## config.mk

```make
export PLATFORM = ihp-sg13g2
export DESIGN_NAME = program_counter_unit
export DESIGN_NICKNAME = d
export VERILOG_FILES = /design/src/rtl/program_counter_unit_pkg.sv /design/src/rtl/program_counter_unit_call_depth_counter.sv /design/src/rtl/program_counter_unit.sv
export SDC_FILE = /design/constraint.sdc
export NUM_CORES = 1
export LEC_CHECK = 0
export BUFFER_PORTS_ARGS = -buffer_cell sg13g2_buf_2
export CORE_MARGIN = 30
export CORE_UTILIZATION = 54
export CTS_BUF_LIST = sg13g2_buf_4 sg13g2_buf_8
export CTS_CLUSTER_DIAMETER = 50
export DETAILED_ROUTE_END_ITERATION = 10
export HOLD_SLACK_MARGIN = 0.15
export PLACE_DENSITY = 0.83
export SLEW_MARGIN = 20
export SYNTH_ARGS = -nofsm -noshare
export SYNTH_HDL_FRONTEND = slang
export SYNTH_SLANG_ARGS = --single-unit
export TNS_END_PERCENT = 30
```

## constraint.sdc

```tcl
create_clock -name clk -period 1.5 [get_ports clk]
set_input_delay 0.375 -clock clk [delete_from_list [all_inputs] [get_ports clk]]
set_output_delay 0.375 -clock clk [all_outputs]
set_load 0.005 [all_outputs]
```

## src/rtl/program_counter_unit_pkg.sv

```systemverilog
// Shared types and defaults for the program counter unit and its call-depth tracker.
// The default widths match the instruction stack instance.
package program_counter_unit_pkg;

  localparam int unsigned PCU_ADDR_WIDTH = 4;
  localparam int unsigned PCU_DATA_WIDTH = 16;

  typedef enum logic [1:0] {
    ST_RUN      = 2'd0,
    ST_RET_WAIT = 2'd1,
    ST_FAULT    = 2'd2
  } pcu_state_e;

  // Encoded so that a higher value means a higher priority.
  typedef enum logic [1:0] {
    REQ_INC  = 2'd0,
    REQ_JUMP = 2'd1,
    REQ_CALL = 2'd2,
    REQ_RTRN = 2'd3
  } pcu_req_e;

  function automatic pcu_req_e pcu_pick_req(input logic rtrn, input logic call, input logic jump);
    if (rtrn) begin
      return REQ_RTRN;
    end else if (call) begin
      return REQ_CALL;
    end else if (jump) begin
      return REQ_JUMP;
    end
    return REQ_INC;
  endfunction

endpackage

```

## src/rtl/program_counter_unit_call_depth_counter.sv

```systemverilog
// Call nesting depth counter: gates stack push/pop strobes and detects and latches
// overflow/underflow so that the stack is never driven past its limits.
module program_counter_unit_call_depth_counter
  import program_counter_unit_pkg::*;
#(
  parameter int unsigned addr_width = PCU_ADDR_WIDTH
) (
  input  logic                clk,
  input  logic                rst,
  input  logic                active,
  input  pcu_req_e            req,
  output logic                push_ok,
  output logic                pop_ok,
  output logic                overflow_hit,
  output logic                underflow_hit,
  output logic [addr_width:0] depth,
  output logic                overflow,
  output logic                underflow
);

  localparam logic [addr_width:0] DepthFull = {1'b1, {addr_width{1'b0}}};
  localparam logic [addr_width:0] DepthOne  = {{addr_width{1'b0}}, 1'b1};

  logic [addr_width:0] depth_q, depth_d;
  logic                overflow_q, underflow_q;
  logic                full, empty;

  assign full  = (depth_q == DepthFull);
  assign empty = (depth_q == '0);

  always_comb begin
    push_ok       = 1'b0;
    pop_ok        = 1'b0;
    overflow_hit  = 1'b0;
    underflow_hit = 1'b0;
    if (active) begin
      unique case (req)
        REQ_CALL: begin
          push_ok      = !full;
          overflow_hit = full;
        end
        REQ_RTRN: begin
          pop_ok        = !empty;
          underflow_hit = empty;
        end
        default: ;
      endcase
    end

    depth_d = depth_q;
    if (push_ok) begin
      depth_d = depth_q + DepthOne;
    end else if (pop_ok) begin
      depth_d = depth_q - DepthOne;
    end
  end

  always_ff @(posedge clk) begin
    if (rst) begin
      depth_q     <= '0;
      overflow_q  <= 1'b0;
      underflow_q <= 1'b0;
    end else begin
      depth_q     <= depth_d;
      overflow_q  <= overflow_q | overflow_hit;
      underflow_q <= underflow_q | underflow_hit;
    end
  end

  assign depth     = depth_q;
  assign overflow  = overflow_q;
  assign underflow = underflow_q;

endmodule

```

## src/rtl/program_counter_unit.sv

```systemverilog
// Fetch-address sequencer: holds the PC, applies increment/jump/call/return updates and
// drives the instruction stack's push/pop strobes, trapping stack misuse into FAULT.
module program_counter_unit
  import program_counter_unit_pkg::*;
#(
  parameter int unsigned          addr_width = PCU_ADDR_WIDTH,
  parameter int unsigned          data_width = PCU_DATA_WIDTH,
  parameter logic [data_width-1:0] RESET_VEC = '0
) (
  input  logic                  clk,
  input  logic                  rst,
  input  logic                  i_en,
  input  logic                  i_jump,
  input  logic                  i_call,
  input  logic                  i_rtrn,
  input  logic [data_width-1:0] i_target,
  input  logic [data_width-1:0] i_Stack,
  output logic [data_width-1:0] o_PC,
  output logic                  o_call,
  output logic                  o_rtrn,
  output logic                  o_valid,
  output logic [addr_width:0]   o_depth,
  output logic                  o_overflow,
  output logic                  o_underflow
);

  pcu_state_e            state_q;
  logic [data_width-1:0] pc_q;
  logic                  valid_q;

  logic     active;
  pcu_req_e req;
  logic     push_ok, pop_ok;
  logic     overflow_hit, underflow_hit;

  assign active = (state_q == ST_RUN) && i_en;
  assign req    = pcu_pick_req(i_rtrn, i_call, i_jump);

  program_counter_unit_call_depth_counter #(
    .addr_width(addr_width)
  ) u_depth (
    .clk          (clk),
    .rst          (rst),
    .active       (active),
    .req          (req),
    .push_ok      (push_ok),
    .pop_ok       (pop_ok),
    .overflow_hit (overflow_hit),
    .underflow_hit(underflow_hit),
    .depth        (o_depth),
    .overflow     (o_overflow),
    .underflow    (o_underflow)
  );

  // Strobes are combinational so the stack acts on the same edge as the PC update.
  assign o_call  = push_ok;
  assign o_rtrn  = pop_ok;
  assign o_PC    = pc_q;
  assign o_valid = valid_q;

  always_ff @(posedge clk) begin
    if (rst) begin
      state_q <= ST_RUN;
      pc_q    <= RESET_VEC;
      valid_q <= 1'b1;
    end else begin
      unique case (state_q)
        ST_RUN: begin
          if (i_en) begin
            unique case (req)
              REQ_RTRN: begin
                // PC is held; the popped return address arrives after this edge.
                state_q <= underflow_hit ? ST_FAULT : ST_RET_WAIT;
                valid_q <= 1'b0;
              end
              REQ_CALL: begin
                if (overflow_hit) begin
                  state_q <= ST_FAULT;
                  valid_q <= 1'b0;
                end else begin
                  pc_q <= i_target;
                end
              end
              REQ_JUMP: pc_q <= i_target;
              default:  pc_q <= pc_q + data_width'(1);
            endcase
          end
        end
        ST_RET_WAIT: begin
          pc_q    <= i_Stack;
          state_q <= ST_RUN;
          valid_q <= 1'b1;
        end
        ST_FAULT: ;
        default: begin
          state_q <= ST_FAULT;
          valid_q <= 1'b0;
        end
      endcase
    end
  end

  a_strobes_exclusive : assert property (@(posedge clk) disable iff (rst) !(o_call && o_rtrn));
  a_valid_tracks_run  : assert property (@(posedge clk) disable iff (rst)
                                         o_valid == (state_q == ST_RUN));

endmodule

```

==> out/results.tsv, run 1 <==
metric	value	unit
status	complete, no violations	
final hold violation count	0	
clock sink count	26	
synth warn	1	
Hold EP	u_depth.overflow	
die area	19400	µm²
R2R Setup Slk	0.16	ns
core area	5990	µm²
Crit Path Class	reg2out	
aggregate global routing overflow	0	
final non-filler cell total	347	
Final setup viols	0	
Root Buffer	buf_4	
I/O Buffers	63	
#FFs+latches synth	26	
RD Place Congestion	0.528	
RSZ-0062 raised after global routing	no	
row count	20	
Seq/Total Area, Yosys	0.374	
final worst slack	0.107	ns
num tapcells	0	
Num CTS Buffers	5	
Vias	2000	
FF-to-FF End	o_PC[4]	
CP startpoint kind	flop	
Min Hold Slack	0.290	ns
Final Critical Period	1.39	ns
Power Density	533	nW/µm²
r2r worst-path depth	7	
Area Overhead vs Synth	27.1	%
max frequency	0.718	GHz
Skew-Pair Late Insertion Delay	0.20	ns
vias in the first global route	2055	
antenna-violating nets left	0	
share of cells above drive strength 1	0.228	
sum of routed wire segments on Metal2	4710	µm
pin count of the biggest net entering global routing	9	
Die Wd	139	µm
Synth Cell Area	3410	µm²
cell count after synthesis	239	
IO Count	64	
post-DP HPWL	7230	µm
# DRC	0	
Max Clock Skew	0.00714	ns
CTS tree	done	
setup_tns	0	ns
required time of the critical path	1.12	ns
Slew Viols, Final	0	
critical path arrival	1.02	ns
clock transition at the registers of the reported paths	0.05	ns
post-synth cell types	28	
Post-Place Worst Slack	0.0693	ns
Metal3 WL post-DR	3810	µm
Nets	385	
Tightest Pin Transition	0.362	ns
Final Cycle Share	0.929	
max_cap viols	0	
crit end category	primary output	
Pre-antenna DRT Iters	4	
via/cell ratio	5.76	
maximum vdd drop	0.00491	V
first-pass GRT wire length	13200	µm
Max clock buf depth	2	
Critical R2R Launch	u_depth.depth[0]	
1st-iter DRT viols	88	
Synth Area per Inst	14.3	µm²
DIE HEIGHT	139	µm
relative slew slack	0.856	
Metal4 layer wire length in the routed design	232	µm
max-fanout violation count	0	
routed len/inst	25.3	µm
initial core utilization	0.569	
total placed cells including tap cells	339	
worst hold path type	reg2reg	
Diodes inserted	0	
Leakage	118	nW
dominant synthesized flop cell	dfrbpq_1	
hold path depth	2	
antenna violations before repair	0	
HP Start	u_depth.overflow	
Routed WL	8770	µm
H-tree levels	2	
gr usage total	0.0600	
Worst Path Max Fanout	7	
## repair_timing
action                     CTS  global route
hold buffers                 0             0
setup buffers                0             1
setup endpoints to repair    0             1
resized for setup            0             2
## sequential cells by signal, summed over array words and instances (netlist names)
| register | count |
|---|---|
| o_PC | 16 |
| u_depth.depth | 5 |
| state_q | 2 |
| o_valid | 1 |
| u_depth.overflow | 1 |
| u_depth.underflow | 1 |
## metal layers
| metal | share of wire | global-route usage |
|---|---|---|
| Metal4 | 0.026 | 0 |
| Metal5 | 0.0018 | 0 |
| Metal3 | 0.43 | 0.0936 |
| Metal2 | 0.54 | 0.153 |
## worst max-delay path, cell delays in order (launching register included)
cell and delay, ns:
dfrbpq_1 0.24, nor4_2 0.18, buf_2 0.14, nand2_2 0.09, inv_1 0.06, nor2_1 0.04
buf_2 0.08
## report_power, final
part | internal [W] | total (W) | switching (W)
logic | 0.000390 | 0.000785 | 0.000395
registers | 0.00113 | 0.00124 | 0.000114
clock network | 0.000128 | 0.000283 | 0.000156
## kinds of logic (layout without fill, tap and decap cells)
group | count (synthesis) | in the layout | share of synthesized area
AND/OR/NAND/NOR | 81 | 81 | 0.222
AO/OA/AOI/OAI | 80 | 80 | 0.260
buffers and inverters | 35 | 118 | 0.0692
flip-flops | 26 | 26 | 0.374
XOR/XNOR | 12 | 12 | 0.0511
multiplexers | 4 | 4 | 0.0213
other | 1 | 26 | 0.00213
## per-stage QoR
step | cell area, µm² | power, W | utilization
2_1_floorplan | 3590 | 0.00172 | -
3_3_place_gp | 4240 | 0.00200 | 0.708
3_5_place_dp | 4240 | 0.00202 | 0.708
4_1_cts | 4320 | 0.00230 | 0.722
5_1_grt | 4330 | 0.00244 | 0.724
6_report | 4330 | 0.00231 | 0.724
## final cells by class
cell class	instances	area [µm²]
Clock inverter	2	10.9
Clock buffer	5	72.6
Timing Repair Buffer	90	777
Sequential cell	26	1270
Inverter	21	114
Multi-Input combinational cell	177	1900
Tie cell	26	189
Fill cell	333	1650
## layout by cell type (no fill, tap or decap), types with 3 or more instances in the layout
master	count
nand3_1	7
buf_2	68
mux2_1	4
a21oi_1	23
buf_1	22
buf_4	5
nand2_1	9
xnor2_1	12
and2_1	3
nand2b_1	9
nand4_1	6
a22oi_1	3
a21o_1	16
nor4_2	3
o21ai_1	20
nor3_1	7
inv_1	23
a221oi_1	16
nor2_1	18
tiehi	26
dfrbpq_1	26
nor4_1	3
nor2b_1	8
## synthesized netlist by cell type (3+ instances only)
| master | n | area share |
|---|---|---|
| a21o_1 | 16 | 0.060 |
| xnor2_1 | 12 | 0.051 |
| a221oi_1 | 16 | 0.068 |
| a21oi_1 | 23 | 0.061 |
| o21ai_1 | 20 | 0.053 |
| buf_1 | 11 | 0.023 |
| and2_1 | 3 | 0.0080 |
| nor4_1 | 3 | 0.0096 |
| nor3_1 | 7 | 0.019 |
| nand3_1 | 7 | 0.019 |
| nor2_1 | 18 | 0.038 |
| nor2b_1 | 8 | 0.021 |
| a22oi_1 | 3 | 0.0095 |
| inv_1 | 21 | 0.034 |
| mux2_1 | 4 | 0.021 |
| nand2_1 | 10 | 0.021 |
| nand4_1 | 6 | 0.019 |
| dfrbpq_1 | 26 | 0.37 |
| nor4_2 | 3 | 0.019 |
| nand2b_1 | 9 | 0.024 |
## worst max path at each step
| stage | from | endpoint | slack, ns | depth (start not counted) |
|---|---|---|---|---|
| after floorplan | i_en | u_depth.depth[1] | 0.26 | 5 |
| after global placement | i_call | o_PC[6] | 0.1 | 6 |
| after detailed placement | i_call | o_PC[4] | 0.07 | 7 |
| after CTS | u_depth.depth[0] | o_call | 0.005 | 6 |
| after global routing | u_depth.depth[0] | o_call | 0.04 | 6 |
| final | u_depth.depth[0] | o_call | 0.11 | 6 |
Power figures use the tool's default switching activity.
==> run 2: changes to the inputs <==
==> constraint.sdc (replaced) <==
create_clock -name clk -period 1.52 [get_ports clk]
set_input_delay 0.38 -clock clk [delete_from_list [all_inputs] [get_ports clk]]
set_output_delay 0.38 -clock clk [all_outputs]
set_load 0.005 [all_outputs]
==> out/results.tsv, run 2 (synthesized netlist as in run 1, its figures left out) <==
metric	value	unit	change
status	complete, no violations		unchanged
Register Area	1280	µm²	was 1270 µm²
Slew Viols, Final	0		unchanged
max_cap viols	0		unchanged
row count	20		unchanged
Tightest Pin Transition	0.371	ns	was 0.362 ns
crit end category	primary output		unchanged
Slowest cell on crit path	nand4_1		was dfrbpq_1
via/cell ratio	5.75		was 5.76
antenna violations before repair	0		unchanged
Vias	1977		was 2,000
H-tree levels	2		unchanged
Metal3 WL post-DR	3810	µm	about the same
HP Start	u_depth.underflow		was u_depth.overflow
Leakage	119	nW	was 118 nW
CP peak stage delay	0.25	ns	was 0.24 ns
aggregate global routing overflow	0		unchanged
post-DP HPWL	7210	µm	was 7230 µm
Critical R2R Launch	state_q[0]		was u_depth.depth[0]
Max clock buf depth	2		unchanged
sum of routed wire segments on Metal2	4440	µm	was 4710 µm
worst hold path type	reg2reg		unchanged
Pre-antenna DRT Iters	4		unchanged
Post CTS Setup Buffer Count	0		unchanged
area of the multi-input gates	1900	µm²	unchanged
critical path arrival	1.03	ns	was 1.02 ns
gr usage total	0.0605		was 0.0600
commonest non-fill, non-tap cells in the layout	buf_2, tiehi, dfrbpq_1, inv_1, a21oi_1		was buf_2, dfrbpq_1, tiehi, inv_1, a21oi_1
Skew-Pair Late Insertion Delay	0.20	ns	about the same
critical path, cell by cell	buf_2, nor2b_1, nand4_1, nor2_1, buf_2		was nor4_2, buf_2, nand2_2, inv_1, nor2_1, buf_2
required time of the critical path	1.14	ns	was 1.12 ns
Routed WL	8630	µm	was 8770 µm
1st-iter DRT viols	117		was 88
total power	0.00228	W	was 0.00231 W
final hold violation count	0		unchanged
Worst Setup SP	i_en		was u_depth.depth[0]
CP dominant cell by count	buf_2		unchanged
Layout fillers	330		was 333
Max Clock Skew	0.00445	ns	was 0.00714 ns
DIE HEIGHT	139	µm	unchanged
relative slew slack	0.852		was 0.856
Worst Path Max Fanout	3		was 7
core area	5990	µm²	unchanged
Power Density	526	nW/µm²	was 533 nW/µm²
initial core utilization	0.569		unchanged
vias in the first global route	2096		was 2,055
routed len/inst	25.1	µm	was 25.3 µm
max-fanout violation count	0		unchanged
final core occ	0.723		was 0.724
I/O Buffers	63		unchanged
antenna-violating nets left	0		unchanged
maximum vdd drop	0.00627	V	was 0.00491 V
clock sink count	26		unchanged
Final setup viols	0		unchanged
most common cell after layout, fill and taps aside	buf_2		unchanged
CTS tree	done		unchanged
Area Overhead vs Synth	27.0	%	was 27.1%
Metal4 layer wire length in the routed design	380	µm	was 232 µm
Num CTS Buffers	5		unchanged
Root Buffer	buf_4		unchanged
CP startpoint kind	input pin		was flop
setup_tns	0	ns	unchanged
share of cells above drive strength 1	0.238		was 0.228
num tapcells	0		unchanged
# DRC	0		unchanged
Die Wd	139	µm	unchanged
RD Place Congestion	0.525		was 0.528
Crit Path Class	in2out		was reg2out
die area	19400	µm²	unchanged
Final Critical Period	1.41	ns	
max reg flops	16		unchanged
Nets	382		was 385
Min Hold Slack	0.298	ns	was 0.290 ns
Diodes inserted	0		unchanged
max frequency	0.709	GHz	
clock transition at the registers of the reported paths	0.05	ns	about the same
IO Count	64		unchanged
RSZ-0062 raised after global routing	no		unchanged
pin count of the biggest net entering global routing	9		unchanged
first-pass GRT wire length	13200	µm	about the same
Final Cycle Share	0.927		
## run 2: cell types whose count changed in the layout (fill, tap and decap cells not counted), sizes merged
| cell | before | now |
|---|---|---|
| buf | 95 | 92 |
## run 2: what timing repair did
| item | 4_1_cts | 5_1_grt |
|---|---|---|
| gates resized for setup | 0 | 4 |
| setup endpoints to repair | 0 | 1 |
| hold endpoints to repair | 0 | 0 |
| hold buffers | 0 | 0 |
## run 2: worst paths after layout
path | end | slack (ns) | cells past startpoint
worst min register to register | u_depth.underflow | 0.30 | 2
worst min-delay path | u_depth.underflow | 0.30 | 2
worst max register to register | o_PC[4] | 0.23 | 5
worst max-delay path | o_call | 0.11 | 5
## run 2: cell type report
class	count	share of cell area
clock buffer	5	0.0168
clock inverter	2	0.00251
inverter	21	0.0264
multi-input combinational	177	0.438
sequential	26	0.295
tie	26	0.0436
timing repair buffer	87	0.178
## run 2: critical path: cells and delay by family
family	cells	cell delay, ns
AND/OR/NAND/NOR	3	0.49
buffers and inverters	2	0.15
## run 2: routing by layer
layer | GRT usage | part of all wire
Metal2 | 0.153 | 0.51
Metal3 | 0.0949 | 0.44
Metal4 | 0.000465 | 0.044
Metal5 | 0 | 0
## run 2: stage by stage
| stage | area (µm²) | setup WS, ns | instances |
|---|---|---|---|
| floorplan | 3590 | 0.271 | 264 |
| global placement | 4240 | 0.103 | 337 |
| detailed placement | 4240 | 0.0841 | 337 |
| CTS | 4320 | 0.00747 | 344 |
| global route | 4330 | 0.0460 | 344 |
| finish | 4330 | 0.110 | 344 |
## run 2: where the power goes
group	switching [W]	internal, W
combinational	0.000383	0.000384
sequential	0.000118	0.00111
clock	0.000153	0.000126
==> run 3: changes to the inputs <==
--- a/config.mk
+++ b/config.mk
@@ -12,6 +12,7 @@
 export CTS_CLUSTER_DIAMETER = 50
 export DETAILED_ROUTE_END_ITERATION = 10
 export HOLD_SLACK_MARGIN = 0.15
+export MAX_ROUTING_LAYER = Metal4
 export PLACE_DENSITY = 0.83
 export SLEW_MARGIN = 20
 export SYNTH_ARGS = -nofsm -noshare
==> out/results.tsv, run 3 (synthesized netlist as in run 1, its figures left out) <==
metric	value	unit	change
Worst Setup SP	u_depth.depth[0]		was i_en
H-tree levels	2		unchanged
most common cell after layout, fill and taps aside	buf_2		unchanged
RD Place Congestion	0.650		was 0.525
Crit Path Class	reg2out		was in2out
R2R Setup Slk	0.23	ns	about the same
Worst Path Max Fanout	5		was 3
Diodes inserted	0		unchanged
Max clock buf depth	2		unchanged
commonest non-fill, non-tap cells in the layout	buf_2, tiehi, dfrbpq_1, inv_1, a21oi_1		unchanged
clock sink count	26		unchanged
first-pass GRT wire length	13300	µm	was 13,200 µm
Routed WL	8720	µm	was 8630 µm
antenna-violating nets left	0		unchanged
num tapcells	0		unchanged
CP startpoint kind	flop		was input pin
final core occ	0.723		unchanged
via/cell ratio	5.78		was 5.75
Power Density	527	nW/µm²	was 526 nW/µm²
Min Hold Slack	0.298	ns	about the same
Die Wd	139	µm	unchanged
Vias	1987		was 1,977
Nets	382		unchanged
Root Buffer	buf_4		unchanged
row count	20		unchanged
Skew-Pair Late Insertion Delay	0.20	ns	about the same
max_cap viols	0		unchanged
Area Overhead vs Synth	27.0	%	unchanged
CTS Hold Bufs	0		unchanged
final hold violation count	0		unchanged
initial core utilization	0.569		unchanged
status	complete, no violations		unchanged
Final Critical Period	1.41	ns	about the same
Slew Viols, Final	0		unchanged
Max Clock Skew	0.00514	ns	was 0.00445 ns
total power	0.00228	W	about the same
gr usage total	0.0842		was 0.0605
max frequency	0.711	GHz	was 0.709 GHz
max reg flops	16		unchanged
setup_tns	0	ns	unchanged
aggregate global routing overflow	0		unchanged
worst hold path type	reg2reg		unchanged
relative slew slack	0.850		was 0.852
Num CTS Buffers	5		unchanged
HP Start	u_depth.underflow		unchanged
max-fanout violation count	0		unchanged
Final setup viols	0		unchanged
antenna violations before repair	0		unchanged
Critical R2R Launch	u_depth.depth[3]		was state_q[0]
maximum vdd drop	0.00626	V	was 0.00627 V
Pre-antenna DRT Iters	4		unchanged
share of cells above drive strength 1	0.238		unchanged
CTS tree	done		unchanged
critical path arrival	1.03	ns	about the same
required time of the critical path	1.14	ns	about the same
IO Count	64		unchanged
Tightest Pin Transition	0.375	ns	was 0.371 ns
Final Cycle Share	0.925		was 0.927
RSZ-0062 raised after global routing	no		unchanged
die area	19400	µm²	unchanged
vias in the first global route	2095		was 2,096
Leakage	119	nW	unchanged
# DRC	0		unchanged
Post CTS Setup Buffer Count	0		unchanged
core area	5990	µm²	unchanged
post-DP HPWL	7210	µm	unchanged
1st-iter DRT viols	102		was 117
routed len/inst	25.4	µm	was 25.1 µm
I/O Buffers	63		unchanged
crit end category	primary output		unchanged
clock transition at the registers of the reported paths	0.05	ns	about the same
DIE HEIGHT	139	µm	unchanged
pin count of the biggest net entering global routing	9		unchanged
## run 3: worst paths after layout
check	to	depth (start not counted)
worst min register to register	u_depth.underflow	2
worst max register to register	u_depth.depth[1]	5
worst max-delay path	o_call	6
worst min-delay path	u_depth.underflow	2
## run 3: per-stage QoR
| stage | setup slack, ns | area (µm²) | std cells |
|---|---|---|---|
| 4_1_cts | 0.00747 | 4320 | 344 |
| 3_3_place_gp | 0.103 | 4240 | 337 |
| 2_1_floorplan | 0.271 | 3590 | 264 |
| 6_report | 0.114 | 4330 | 344 |
| 3_5_place_dp | 0.0841 | 4240 | 337 |
| 5_1_grt | 0.0453 | 4330 | 344 |
## run 3: critical path, stage by stage (launching register included)
cell      delay [ns]
dfrbpq_1        0.22
nor4_2          0.20
buf_2           0.15
nand2_2         0.08
inv_1           0.06
nor2_1          0.04
buf_2           0.08
## run 3: what timing repair did
item,4_1_cts,5_1_grt
resized for setup,0,4
setup endpoints to repair,0,1
endpoints found under the hold margin,0,0
## run 3: layer usage
| layer | wire [µm] | vias to the layer above | global-route usage |
|---|---|---|---|
| Metal5 | 0 | - | - |
| Metal4 | 154 | 0 | 0 |
| Metal3 | 3820 | 31 | 0.0947 |
| Metal2 | 4740 | 898 | 0.155 |
| Metal1 | - | 1058 | - |
## run 3: area by class of cell
cell class | instances | area, µm²
clock buffers | 5 | 72.6
multi-input cells | 177 | 1900
clock inverters | 2 | 10.9
fillers | 330 | 1660
flip-flops and latches | 26 | 1280
inverters | 21 | 114
tie cells | 26 | 189
repair buffers | 87 | 771
## run 3: where the power goes
part	internal (W)	total (W)	switching (W)
logic	0.000384	0.000770	0.000386
registers	0.00111	0.00123	0.000119
clock network	0.000126	0.000280	0.000154
total	0.00163	0.00228	0.000658
